===== src/rtl/uart_tx.sv =====
// UART transmitter: serializes one byte per accept into start, 8 data bits LSB first,
// optional parity and one stop bit; each bit lasts Prescale clocks (0 treated as 1).
// Latency: S_Data=0 and busy=1 are visible right after the accept edge. Data_valid is
// ignored while busy; there is no queueing, so the sender retries once busy drops.
//
// Ports:
//   CLK, Reset            rising-edge clock, asynchronous active-high reset
//   P_Data, Data_valid    byte to send and its request, sampled only in IDLE
//   Parity_EN/Parity_type parity enable and type (0 = even, 1 = odd), sampled at accept
//   Prescale              clocks per bit, sampled at accept
//   S_Data, busy          registered serial line (idles high) and frame-in-flight flag
module uart_tx (
    input  logic       CLK,
    input  logic       Reset,
    input  logic [7:0] P_Data,
    input  logic       Data_valid,
    input  logic       Parity_EN,
    input  logic       Parity_type,
    input  logic [4:0] Prescale,
    output logic       S_Data,
    output logic       busy
);

    typedef enum logic [2:0] {
        IDLE   = 3'd0,
        START  = 3'd1,
        DATA   = 3'd2,
        PARITY = 3'd3,
        STOP   = 3'd4
    } state_t;

    state_t     state;
    logic [7:0] data;
    logic       par_en;
    logic       par_type;
    logic [4:0] last;      // final count value of each bit: max(Prescale,1)-1
    logic [4:0] cnt;
    logic [2:0] bit_idx;

    logic       bit_end;
    logic       par_bit;
    logic [2:0] next_idx;

    assign bit_end  = (cnt == last);
    assign par_bit  = par_type ? ~^data : ^data;
    assign next_idx = bit_idx + 3'd1;

    always_ff @(posedge CLK or posedge Reset) begin
        if (Reset) begin
            state    <= IDLE;
            S_Data   <= 1'b1;
            busy     <= 1'b0;
            data     <= 8'h00;
            par_en   <= 1'b0;
            par_type <= 1'b0;
            last     <= 5'd0;
            cnt      <= 5'd0;
            bit_idx  <= 3'd0;
        end else begin
            case (state)
                IDLE: begin
                    cnt     <= 5'd0;
                    bit_idx <= 3'd0;
                    S_Data  <= 1'b1;
                    busy    <= 1'b0;
                    if (Data_valid) begin
                        data     <= P_Data;
                        par_en   <= Parity_EN;
                        par_type <= Parity_type;
                        last     <= (Prescale == 5'd0) ? 5'd0 : (Prescale - 5'd1);
                        state    <= START;
                        S_Data   <= 1'b0;
                        busy     <= 1'b1;
                    end
                end

                START: begin
                    if (bit_end) begin
                        cnt     <= 5'd0;
                        bit_idx <= 3'd0;
                        S_Data  <= data[0];
                        state   <= DATA;
                    end else begin
                        cnt <= cnt + 5'd1;
                    end
                end

                DATA: begin
                    if (bit_end) begin
                        cnt <= 5'd0;
                        if (bit_idx == 3'd7) begin
                            if (par_en) begin
                                S_Data <= par_bit;
                                state  <= PARITY;
                            end else begin
                                S_Data <= 1'b1;
                                state  <= STOP;
                            end
                        end else begin
                            bit_idx <= next_idx;
                            S_Data  <= data[next_idx];
                        end
                    end else begin
                        cnt <= cnt + 5'd1;
                    end
                end

                PARITY: begin
                    if (bit_end) begin
                        cnt    <= 5'd0;
                        S_Data <= 1'b1;
                        state  <= STOP;
                    end else begin
                        cnt <= cnt + 5'd1;
                    end
                end

                STOP: begin
                    if (bit_end) begin
                        cnt    <= 5'd0;
                        S_Data <= 1'b1;
                        busy   <= 1'b0;
                        state  <= IDLE;
                    end else begin
                        cnt <= cnt + 5'd1;
                    end
                end

                default: begin
                    state  <= IDLE;
                    S_Data <= 1'b1;
                    busy   <= 1'b0;
                    cnt    <= 5'd0;
                end
            endcase
        end
    end

endmodule


===== config.mk =====
export PLATFORM = ihp-sg13g2
export DESIGN_NAME = uart_tx
export DESIGN_NICKNAME = d
export VERILOG_FILES = /design/src/rtl/uart_tx.sv
export SDC_FILE = /design/constraint.sdc
export NUM_CORES = 1
export LEC_CHECK = 0
export BUFFER_PORTS_ARGS = -buffer_cell sg13g2_buf_2
export CAP_MARGIN = 40
export CORE_MARGIN = 25
export CORE_UTILIZATION = 62
export DETAILED_ROUTE_END_ITERATION = 16
export GPL_ROUTABILITY_DRIVEN = 0
export GPL_TIMING_DRIVEN = 0
export HOLD_SLACK_MARGIN = 0.15
export PLACE_DENSITY = 0.87
export SYNTH_ARGS = -nofsm -noshare
export SYNTH_HDL_FRONTEND = slang
export SYNTH_SLANG_ARGS = --single-unit

===== constraint.sdc =====
create_clock -name CLK -period 3.1 [get_ports CLK]
set_clock_uncertainty 0.1 [all_clocks]
set_input_delay 0.31 -clock CLK [delete_from_list [all_inputs] [get_ports CLK]]
set_output_delay 0.31 -clock CLK [all_outputs]
set_load 0.1 [all_outputs]

==> After elaboration in Yosys (flattened, before gate mapping) <==
Index checks and enable logic that the tools add are counted.
Widths: inputs -> output; s select.
{ "totals": {"ff_bits": 28, "latchBits": 0, "ram_bits": 0, "rom_bits": 0, "in_bits": 18, "out_inout_bits": 2, "mem_count": 0} }
{ "classes": {"add_sub_neg": 3, "n_mul": 0, "div": 0, "magnitude_cmp": 1, "eq_ne": 14, "shift": 0, "muxes": 27, "bitwise_logic": 1, "reduce_logical": 13} }
{ "op_table": {"columns": ["operator", "count"], "rows": [
  ["$mux 3", 9],
  ["$mux 5", 3],
  ["$pmux 3 s5", 1],
  ["$ne 2x2->1 const B", 7],
  ["$mux 1", 10],
  ["$pmux 3 s3", 1],
  ["$reduce_xnor 8->1", 1],
  ["$reduce_xor 8->1", 1],
  ["$eq 3x2->1 const B", 2],
  ["$eq 3x3->1 const B", 2],
  ["$reduce_and 6->1", 1],
  ["$add 5x1->5 const B", 1],
  ["$eq 5x5->1", 1],
  ["$logic_not 5->1", 1],
  ["$sub 5x1->5 const B", 1],
  ["$lt 3x4->1 const B", 1],
  ["$pmux 1 s4", 1],
  ["$reduce_and 2->1", 2],
  ["$reduce_and 4->1", 1],
  ["$reduce_or 4->1", 1],
  ["$add 3x1->3 const B", 1],
  ["$bmux 1 s3", 1],
  ["$eq 3x1->1 const B", 1],
  ["$logic_not 3->1", 1],
  ["7 further kinds", 7]
]} }

==> Longest topological paths before layout <==
Gate-level depths: netlist (run 1).
{ "depth": {"depth_word": 6, "mapped_depth": 7, "mapped_depth_nobuf": 6} }

==> Worst setup path before layout (run 1) <==
No wires, ideal clock.
{ "synth_timing": {"path_kind": "register to register", "from": "register cnt[0]", "to": "register bit_idx[1]", "setup_time_ps": 124, "arrival_ps": 940, "slack_ps": 1936, "path_stages_with_launch": 8, "n_path_buf": 1, "synth_period_minus_slack_ps": 1164, "cell_sequence": "dfrbpq_1 xor2_1 nor3_2 nand3_1 buf_4 o21ai_1 a21oi_1 a21oi_1"} }
{ "synth_between": {"elab_chain_cells": 3} }
{ "synth_rtl": {"columns": ["item", "line", "text"], "rows": [
  ["start, declared", "37", "logic [4:0] cnt;"],
  ["start signal, assigned", "84", "cnt <= cnt + 5'd1;"],
  ["start signal, assigned", "104", "cnt <= cnt + 5'd1;"],
  ["start signal, assigned", "114", "cnt <= cnt + 5'd1;"],
  ["$eq 5x5->1 *", "44", "assign bit_end = (cnt == last);"],
  ["$ne 2x2->1 (no line)", null, null],
  ["$reduce_and 4->1 (no line) *", null, null],
  ["end signal, assigned", "100", "bit_idx <= next_idx;"],
  ["end, declared", "38", "logic [2:0] bit_idx;"]
]} }
Mark *: on every way between the ends. The rest lies on a longest branch, timed or not.
A chain may end at the register's enable or synchronous reset.

==> Worst setup path in the final report (run 1) <==
Ends and elaborated chain as after synthesis.

==> flow_summary.yaml, run 1 <==
status:
  run_status: "finished clean"
global_routing:
  vias_in_the_first_global_route: 1286
  grt_start_max_net_pins: 9
  grt_use_total_pct: 5.243
  globalRoute.totalOverflow: 0
  first_pass_grt_wire_length_mm: 8.128
  antenna_found_initial: 0
yosys:
  synth-compound-area-share_pct: 9.721
  netlist-cell-type-count: 24
  synthSimpleGateAreaFrac_pct: 18.12
  synth.net_count: 177
  yosys-top-cells-area: "sg13g2_dfrbpq_1 50%, sg13g2_mux2_1 8.6%, sg13g2_xnor2_1 5.8%"
  synth.ff_latch_count: 28
  synth_sequential_area_ratio_pct: 50.00
  synth-xor-area-share_pct: 10.05
  synth_comb_area_leader: "simple AND/OR/NAND/NOR gates"
  synth.top_cell.area_share_pct: 50.00
  synth.mux.area_fraction_pct: 8.598
  syn-mean-instance-area_sq_um: 17.25
  synth_warnings: 1
  synthesis.area_sq_um: 2743
  yosysTopAreaCell: "sg13g2_dfrbpq_1"
  synthCells: 159
final_layout:
  utilization_pct: 71.79
  diodes: 0
  final_design_area_no_fill_sq_um: 3034
  areaGrowthSynthToFinish_pct: 10.58
  final_cell_count_no_fill: 193
  n_fill_cell: 199
  layout_nets: 213
  drive_above_1_share_pct: 13.99
place:
  dp_slack_ps: 1604
  place_hpwl_mm: 3.900
  placed_cells_incl_taps: 188
  buffer_ports.inserted: 19
  placedInstanceArea_sq_um: 2988
critical_path:
  worst-setup-path-type: "register to register"
  worst_r2r_endpoint: "bit_idx[1]$_DFFE_PP0P_"
  crit-reg2reg-launch: "cnt[0]$_DFF_PP0_"
  cp.arrival_ps: 1490
  critical_path.max_fanout: 8
  timing.critical_path.from: "cnt[0]$_DFF_PP0_"
  worst_setup_path_end_kind: "register"
  reg2reg_slack_ps: 1600
  r2r.worst_path.cells: 8
  worstSetupStartpointType: "register"
  critical_path_required_ps: 3090
timing:
  final.setup.worst_slack_ps: 1595
  hold_viol_final: 0
  number_of_setup_violations_in_the_final_report: 0
  timing_worst_slew_pin_value_ps: 265.5
  number_of_max_fanout_violations_in_the_final_report: 0
  setup_tns_ps: 0
  final.hold.worst_slack_ps: 184.2
  fmaxAchievable_ghz: 0.6646
  timing.slew.headroom_pct: 89.41
  timing_max_transition_violations_final: 0
  final.min_clock_period_ps: 1505
  timing.final.crit_share_pct: 48.54
  grt_setup_unrepaired: "false"
die:
  rows: 17
  floorplan.initialDensity_pct: 64.92
  die_h_um: 116.5
  nWellTaps: 0
  boundaryPins: 20
  die_width_um: 116.5
  dieArea_sq_um: 13580
  core_sq_um: 4226
detailed_routing:
  routedWlPerCell_um: 24.84
  antenna_violating_nets_post_route: 0
  detailroute.wirelength.metal3_mm: 1.998
  post_drt_via_cell_ratio: 6.358
  route.metal4.wl_um: 172
  route.vias.total: 1227
  firstDrtPassIters: 4
  route.detailed.drc: 0
  total_detailed_routing_wirelength_mm: 4.794
  wirelength_metal2_mm: 2.623
  detail_route.iter0.violations: 143
worst_hold_path:
  min-delay-start: "P_Data[1]"
  hold-path-endpoint: "data[1]$_DFFE_PP0P_"
  worstHoldPathCells: 2
  hold_path.class: "primary input to register"
clocking:
  ctsHtreeMaxLevel: 2
  tritoncts.num_buffers: 5
  clk_root_buffer_cell: "sg13g2_buf_2"
  tritoncts: "built"
  cts-root-to-sink-buffers: 2
  clock-sinks: 28
  cts_hold_buf: 0
  post_cts.resized_instances: 0
  post-cts-setup-buffer-count: 0
  clk_latency_ps: 210
  clk_pin_slew_worst_paths_ps: 80
power_and_ir_drop:
  total_power_mw: 1.410
  power_density_nw_per_um2: 464.7
  vdd_drop_max_mv: 5.015
  leakage_nw: 90.43
run:
  number_of_max_capacitance_violations_reported: 0
-- logic make-up (layout without fill, tap and decap cells) --
kind of cell,count (synthesis),count (layout)
mux,13,13
simple gates,57,57
buf+inv,14,48
flops,28,28
xor+xnor,19,19
compound gates,28,28
-- cells in the mapped netlist --
cell,n
sg13g2_nand4_1,3
sg13g2_nor4_1,4
sg13g2_nand3_1,6
sg13g2_nor3_1,5
sg13g2_mux2_1,13
sg13g2_xnor2_1,11
sg13g2_buf_4,1
sg13g2_nand2_1,10
sg13g2_inv_1,8
sg13g2_dfrbpq_1,28
sg13g2_a21oi_1,11
sg13g2_a22oi_1,1
sg13g2_nand2b_1,5
sg13g2_nor2_1,14
sg13g2_a21o_1,3
sg13g2_and2_1,1
sg13g2_buf_1,4
sg13g2_xor2_1,8
sg13g2_buf_2,1
sg13g2_nor2b_1,6
sg13g2_o21ai_1,13
sg13g2_nor3_2,1
sg13g2_nand3b_1,1
sg13g2_or2_1,1
-- worst max path at each step --
stage,cells after the start,end,slack [ps]
CTS,8,bit_idx[1]$_DFFE_PP0P_,1590
finish,8,bit_idx[1]$_DFFE_PP0P_,1600
global route,8,bit_idx[1]$_DFFE_PP0P_,1420
detailed placement,7,data[4]$_DFFE_PP0P_,1600
floorplan,7,bit_idx[1]$_DFFE_PP0P_,1940
global placement,2,S_Data$_DFFE_PP1P_,1780
-- worst max-delay path: stages, from the launching register on --
cell,delay (ps)
sg13g2_dfrbpq_1,240
sg13g2_xor2_1,130
sg13g2_nor3_2,100
sg13g2_nand3_1,200
sg13g2_buf_4,140
sg13g2_buf_1,150
sg13g2_o21ai_1,170
sg13g2_a21oi_1,90
sg13g2_a21oi_1,70
-- cell usage in the layout, fill, tap and decap left out, drive strengths merged --
cell	count
a21o	3
a21oi	11
a22oi	1
and2	1
buf	40
dfrbpq	28
inv	8
mux2	13
nand2	10
nand2b	5
nand3	6
nand3b	1
nand4	3
nor2	14
nor2b	6
nor3	6
nor4	4
o21ai	13
or2	1
xnor2	11
xor2	8
-- registers in the layout (all words and copies together), names as in the netlist --
| name | flops |
|---|---|
| cnt | 5 |
| par_en | 1 |
| busy | 1 |
| S_Data | 1 |
| bit_idx | 3 |
| par_type | 1 |
| state | 3 |
| last | 5 |
| data | 8 |
-- metal layers --
layer | track usage (%) | share of wire (%) | vias up
Metal1 | - | - | 632
Metal2 | 14.57 | 55 | 558
Metal3 | 7.278 | 42 | 37
Metal4 | 0 | 3.6 | 0
Metal5 | 0 | 0 | -
-- power breakdown --
part | internal [mW] | total, mW | switching, mW
Sequential | 0.694 | 0.784 | 0.0894
Combinational | 0.250 | 0.525 | 0.274
Clock | 0.0325 | 0.101 | 0.0686
-- layout make-up --
type | count | area (sq um) | share of cell area, %
Buffer | 6 | 52.62 | 1.734
Clock buffer | 5 | 45.36 | 1.495
Inverter | 8 | 43.55 | 1.435
Multi-Input combinational cell | 117 | 1276 | 42.05
Sequential cell | 28 | 1372 | 45.22
Timing Repair Buffer | 29 | 244.9 | 8.074
No activity file was read; power rests on OpenSTA's default activity.
==> run 2: changes to the inputs <==
--- a/config.mk
+++ b/config.mk
@@ -8,12 +8,12 @@
 export BUFFER_PORTS_ARGS = -buffer_cell sg13g2_buf_2
 export CAP_MARGIN = 40
 export CORE_MARGIN = 25
-export CORE_UTILIZATION = 62
+export CORE_UTILIZATION = 57
 export DETAILED_ROUTE_END_ITERATION = 16
 export GPL_ROUTABILITY_DRIVEN = 0
 export GPL_TIMING_DRIVEN = 0
 export HOLD_SLACK_MARGIN = 0.15
-export PLACE_DENSITY = 0.87
+export PLACE_DENSITY = 0.8
 export SYNTH_ARGS = -nofsm -noshare
 export SYNTH_HDL_FRONTEND = slang
 export SYNTH_SLANG_ARGS = --single-unit
==> constraint.sdc (replaced) <==
create_clock -name CLK -period 1.55 [get_ports CLK]
set_clock_uncertainty 0.1 [all_clocks]
set_input_delay 0.155 -clock CLK [delete_from_list [all_inputs] [get_ports CLK]]
set_output_delay 0.155 -clock CLK [all_outputs]
set_load 0.1 [all_outputs]
==> flow_summary.yaml, run 2 (synthesis gave the netlist of run 1 again) <==
timing:
  fmaxAchievable_ghz: 0.6832
  timing.final.crit_share_pct: 94.43
  final.setup.worst_slack_ps: 86.32
  timing.slew.headroom_pct: 90.11
  setup_tns_ps: 0
  timing_worst_slew_pin_value_ps: 248.1
  number_of_setup_violations_in_the_final_report: 0
  hold_viol_final: 0
  number_of_max_fanout_violations_in_the_final_report: 0
  final.min_clock_period_ps: 1464
  timing_max_transition_violations_final: 0
detailed_routing:
  maxUsedRoutingLayer: "Metal5"
  route.vias.total: 1315
  firstDrtPassIters: 4
  routedWlPerCell_um: 24.00
  total_detailed_routing_wirelength_mm: 5.039
  wirelength_metal2_mm: 2.705
  route.detailed.drc: 0
  detailroute.wirelength.metal3_mm: 2.198
  route.metal4.wl_um: 131
  post_drt_via_cell_ratio: 6.262
  detail_route.iter0.violations: 124
  antenna_violating_nets_post_route: 0
clocking:
  cts-root-to-sink-buffers: 2
  clk_root_buffer_cell: "sg13g2_buf_2"
  clock-sinks: 28
  clk_pin_slew_worst_paths_ps: 70
  tritoncts.num_buffers: 5
  tritoncts: "built"
  clk_latency_ps: 200
  ctsHtreeMaxLevel: 2
power_and_ir_drop:
  p_seq_share_pct: 55.4
  leakage_nw: 92.46
  internal-power_mw: 1.980
  vdd_drop_max_mv: 9.323
  comb_power_share_pct: 37.5
  switching_fraction_pct: 30.11
  power_density_nw_per_um2: 857.2
  clock_power_share_pct: 7.1
  power.net_switching_uw: 853.2
final_layout:
  registers.top_by_ff_count: "data"
  drive_above_1_share_pct: 13.81
  mostFrequentLayoutCell: "sg13g2_dfrbpq_1"
  layout_nets: 230
  areaGrowthSynthToFinish_pct: 20.50
  largest_reg_flops: 8
  layout_top_registers: "data x8, cnt x5, last x5"
  layout_common_cells: "28 x sg13g2_dfrbpq_1, 26 x sg13g2_buf_2, 15 x sg13g2_buf_1, 15 x sg13g2_dlygate4sd3_1, 14 x sg13g2_nor2_1"
  diodes: 0
  utilization_pct: 74.95
die:
  boundaryPins: 20
  floorplan.initialDensity_pct: 62.20
  die_width_um: 119.4
  core_sq_um: 4411
  dieArea_sq_um: 14250
  die_h_um: 119.4
  rows: 17
  nWellTaps: 0
global_routing:
  grt_use_total_pct: 5.259
  antenna_found_initial: 0
  globalRoute.totalOverflow: 0
  vias_in_the_first_global_route: 1325
  first_pass_grt_wire_length_mm: 8.388
  grt_start_max_net_pins: 9
critical_path:
  cp.arrival_ps: 1460
  critical_path.max_fanout: 4
  worstSetupStartpointType: "primary input"
  worst-setup-path-type: "primary input to register"
  worst_setup_path_end_kind: "register"
  critical_path_required_ps: 1540
place:
  buffer_ports.inserted: 19
  dp_slack_ps: 65.39
  place_hpwl_mm: 3.652
run:
  number_of_max_capacitance_violations_reported: 0
status:
  run_status: "finished clean"
worst_hold_path:
  hold_path.class: "primary input to register"
-- run 2: final cells by class --
type / count / area (sq um)
plain buffers: 6 / 52.62
clock buffers: 5 / 45.36
fillers: 186 / 1105
inverters: 8 / 43.55
multi-input cells: 117 / 1286
flip-flops and latches: 28 / 1372
repair buffers: 46 / 506.2
-- run 2: worst paths after layout --
kind                       cells past startpoint           startpoint  slack (ps)                      to
setup / recovery                               7          Prescale[0]          90     last[4]$_DFFE_PP0P_
hold / removal                                 3          Prescale[3]         180     last[3]$_DFFE_PP0P_
max in group asynchronous                      4                Reset         860      S_Data$_DFFE_PP1P_
hold reg to reg                                2  last[4]$_DFFE_PP0P_         210     last[4]$_DFFE_PP0P_
setup reg to reg                               8     cnt[0]$_DFF_PP0_         130  bit_idx[1]$_DFFE_PP0P_
min in group asynchronous                      4                Reset         330    state[2]$_DFFE_PP0P_
-- run 2: power by group through the flow --
stage	clock [mW]	sequential, mW	combinational (mW)
final	0.202	1.57	1.06
after global routing	0.238	1.60	1.18
after CTS	0.210	1.56	1.04
after detailed placement	0	1.59	1.02
after global placement	0	1.58	0.955
after floorplan	0	1.57	0.792
-- run 2: through the flow --
stage	std cells	total power, mW	hold slack [ps]	cell area (sq um)
detailed placement	189	2.602	187.8	2996
global route	210	3.010	164.3	3306
finish	210	2.834	177.2	3306
CTS	209	2.818	160.5	3286
floorplan	159	2.366	163.9	2743
global placement	178	2.532	185.7	2916
-- run 2: worst max-delay path, cell delays in order --
cell	delay, ps
sg13g2_dlygate4sd3_1	360
sg13g2_buf_2	90
sg13g2_nor3_1	200
sg13g2_nor2b_1	160
sg13g2_nand2b_1	80
sg13g2_dlygate4sd3_1	370
sg13g2_o21ai_1	50
-- run 2: layer usage --
metal   global-route usage, %  vias to the layer above
Metal2                  13.56                      612
Metal1                      -                      666
Metal5                      0                        -
Metal4                 0.1323                        2
Metal3                  8.003                       35
-- run 2: what timing repair did --
item | in CTS | in global routing
setup buffers | 0 | 1
hold endpoints to repair | 15 | 0
hold buffers | 15 | 0
gates resized for setup | 0 | 2
endpoints found under the setup margin | 0 | 10
==> run 3: changes to the inputs <==
--- a/config.mk
+++ b/config.mk
@@ -13,6 +13,7 @@
 export GPL_ROUTABILITY_DRIVEN = 0
 export GPL_TIMING_DRIVEN = 0
 export HOLD_SLACK_MARGIN = 0.15
+export MAX_ROUTING_LAYER = Metal4
 export PLACE_DENSITY = 0.8
 export SYNTH_ARGS = -nofsm -noshare
 export SYNTH_HDL_FRONTEND = slang
==> constraint.sdc (replaced) <==
create_clock -name CLK -period 1.55 [get_ports CLK]
set_clock_uncertainty 0.1 [all_clocks]
set_input_delay 0 -clock CLK [delete_from_list [all_inputs] [get_ports CLK]]
set_output_delay 0 -clock CLK [all_outputs]
set_load 0.1 [all_outputs]
==> flow_summary.yaml, run 3 (synthesis gave the netlist of run 1 again) <==
final_layout:
  largest_reg_flops: 8
  multi_input_area_sq_um: 1286
  mostFrequentLayoutCell: "sg13g2_dfrbpq_1"
  n_fill_cell: 181
  diodes: 0
  final_cell_count_no_fill: 213
  seq_area_sq_um: 1372
  layout_top_registers: "data x8, cnt x5, last x5"
  areaGrowthSynthToFinish_pct: 22.29
  layout_nets: 233
  drive_above_1_share_pct: 13.62
  registers.top_by_ff_count: "data"
  layout_common_cells: "28 x sg13g2_dfrbpq_1, 26 x sg13g2_buf_2, 18 x sg13g2_dlygate4sd3_1"
detailed_routing:
  post_drt_via_cell_ratio: 6.216
  routedWlPerCell_um: 24.38
  antenna_violating_nets_post_route: 0
  route.vias.total: 1324
  route.detailed.drc: 0
  firstDrtPassIters: 4
  detail_route.iter0.violations: 106
  total_detailed_routing_wirelength_mm: 5.192
timing:
  setup_tns_ps: 0
  final.min_clock_period_ps: 1410
  timing.final.crit_share_pct: 90.94
  number_of_max_fanout_violations_in_the_final_report: 0
  timing_worst_slew_pin_value_ps: 246.3
  hold_viol_final: 0
  grt_setup_unrepaired: "false"
  timing.slew.headroom_pct: 90.18
  number_of_setup_violations_in_the_final_report: 0
  fmaxAchievable_ghz: 0.7094
  timing_max_transition_violations_final: 0
clocking:
  tritoncts.num_buffers: 5
  clock-sinks: 28
  cts-root-to-sink-buffers: 2
  tritoncts: "built"
  ctsHtreeMaxLevel: 2
  clk_root_buffer_cell: "sg13g2_buf_2"
  clk_latency_ps: 210
  clk_pin_slew_worst_paths_ps: 70
global_routing:
  antenna_found_initial: 0
  grt_start_max_net_pins: 9
  vias_in_the_first_global_route: 1363
  globalRoute.totalOverflow: 0
  grt_use_total_pct: 7.442
  first_pass_grt_wire_length_mm: 8.560
die:
  die_h_um: 119.4
  die_width_um: 119.4
  boundaryPins: 20
  nWellTaps: 0
  rows: 17
  floorplan.initialDensity_pct: 62.20
  core_sq_um: 4411
  dieArea_sq_um: 14250
run:
  number_of_max_capacitance_violations_reported: 0
power_and_ir_drop:
  total_power_mw: 2.853
  vdd_drop_max_mv: 9.318
  leakage_nw: 90.89
  power_density_nw_per_um2: 850.3
critical_path:
  critical_path_cell_sequence: "nor2_1 > nand3b_1 > buf_2 > buf_1 > buf_1 > buf_2 > mux2_1"
  worst-path-stages: 7
  worst_setup_path_end_kind: "register"
  critical-path-slowest-cell: "sg13g2_dfrbpq_1"
  worstSetupStartpointType: "register"
  r2r.worst_path.cells: 7
  crit_buf_inv: 4
  critPathTopFamily: "buffers and inverters"
  cp.arrival_ps: 1400
  worst-setup-path-type: "register to register"
  critical_path_required_ps: 1540
  cp_slowest_stage_delay_ps: 210
  critical_path.max_fanout: 8
worst_hold_path:
  hold_path.class: "primary input to async pin"
place:
  buffer_ports.inserted: 19
  placed_cells_incl_taps: 189
  place_hpwl_mm: 3.652
status:
  run_status: "finished clean"
run 3: cell count changes in the layout (fill, tap and decap cells not counted):
cell / change
sg13g2_dlygate4sd3_1: +3
run 3: where the power goes:
part / switching, mW / internal [mW]
logic: 0.536 / 0.545
clock network: 0.138 / 0.0651
registers: 0.180 / 1.39
total: 0.854 / 2.00
run 3: area by class of cell:
| type | count | share of cell area (%) |
|---|---|---|
| flip-flops and latches | 28 | 40.89 |
| multi-input cells | 117 | 38.35 |
| repair buffers | 49 | 16.55 |
| plain buffers | 6 | 1.568 |
| clock buffers | 5 | 1.352 |
| inverters | 8 | 1.298 |
run 3: metal layers:
layer	up-vias	GRT usage (%)	routed length, um
Metal4	0	0.1323	218
Metal2	604	13.92	2747
Metal5	-	-	0
Metal1	676	-	-
Metal3	44	8.079	2226
run 3: timing repair:
action	4_1_cts	5_1_grt
endpoints found under the setup margin	0	8
gates resized for setup	0	2
hold buffers	18	0
setup buffers	0	1
endpoints found under the hold margin	18	0
run 3: path summary, 6_finish.rpt:
check / from / end / slack [ps]
worst max-delay path: state[2]$_DFFE_PP0P_ / data[6]$_DFFE_PP0P_ / 140
min in group CLK: last[4]$_DFFE_PP0P_ / last[4]$_DFFE_PP0P_ / 210
worst min-delay path: Reset / state[2]$_DFFE_PP0P_ / 180
worst max register to register: state[2]$_DFFE_PP0P_ / data[6]$_DFFE_PP0P_ / 140
max in group asynchronous: Reset / S_Data$_DFFE_PP1P_ / 1020
worst min register to register: last[4]$_DFFE_PP0P_ / last[4]$_DFFE_PP0P_ / 210
run 3: stage by stage:
step / utilization, % / hold slack (ps) / instance area [sq um] / worst slack (ps)
detailed placement: 67.91 / 93.60 / 2996 / 65.39
global route: 76.06 / 211.7 / 3355 / 8.076
global placement: 66.10 / 92.16 / 2916 / 267.8
floorplan: - / 8.903 / 2743 / 386.2
finish: 76.06 / 179.7 / 3355 / 140.4
CTS: 75.61 / 164.6 / 3335 / 14.80
run 3: worst min-delay path: cells and delay by family:
| family | cells | cell delay, ps |
|---|---|---|
| buf+inv | 4 | 360 |
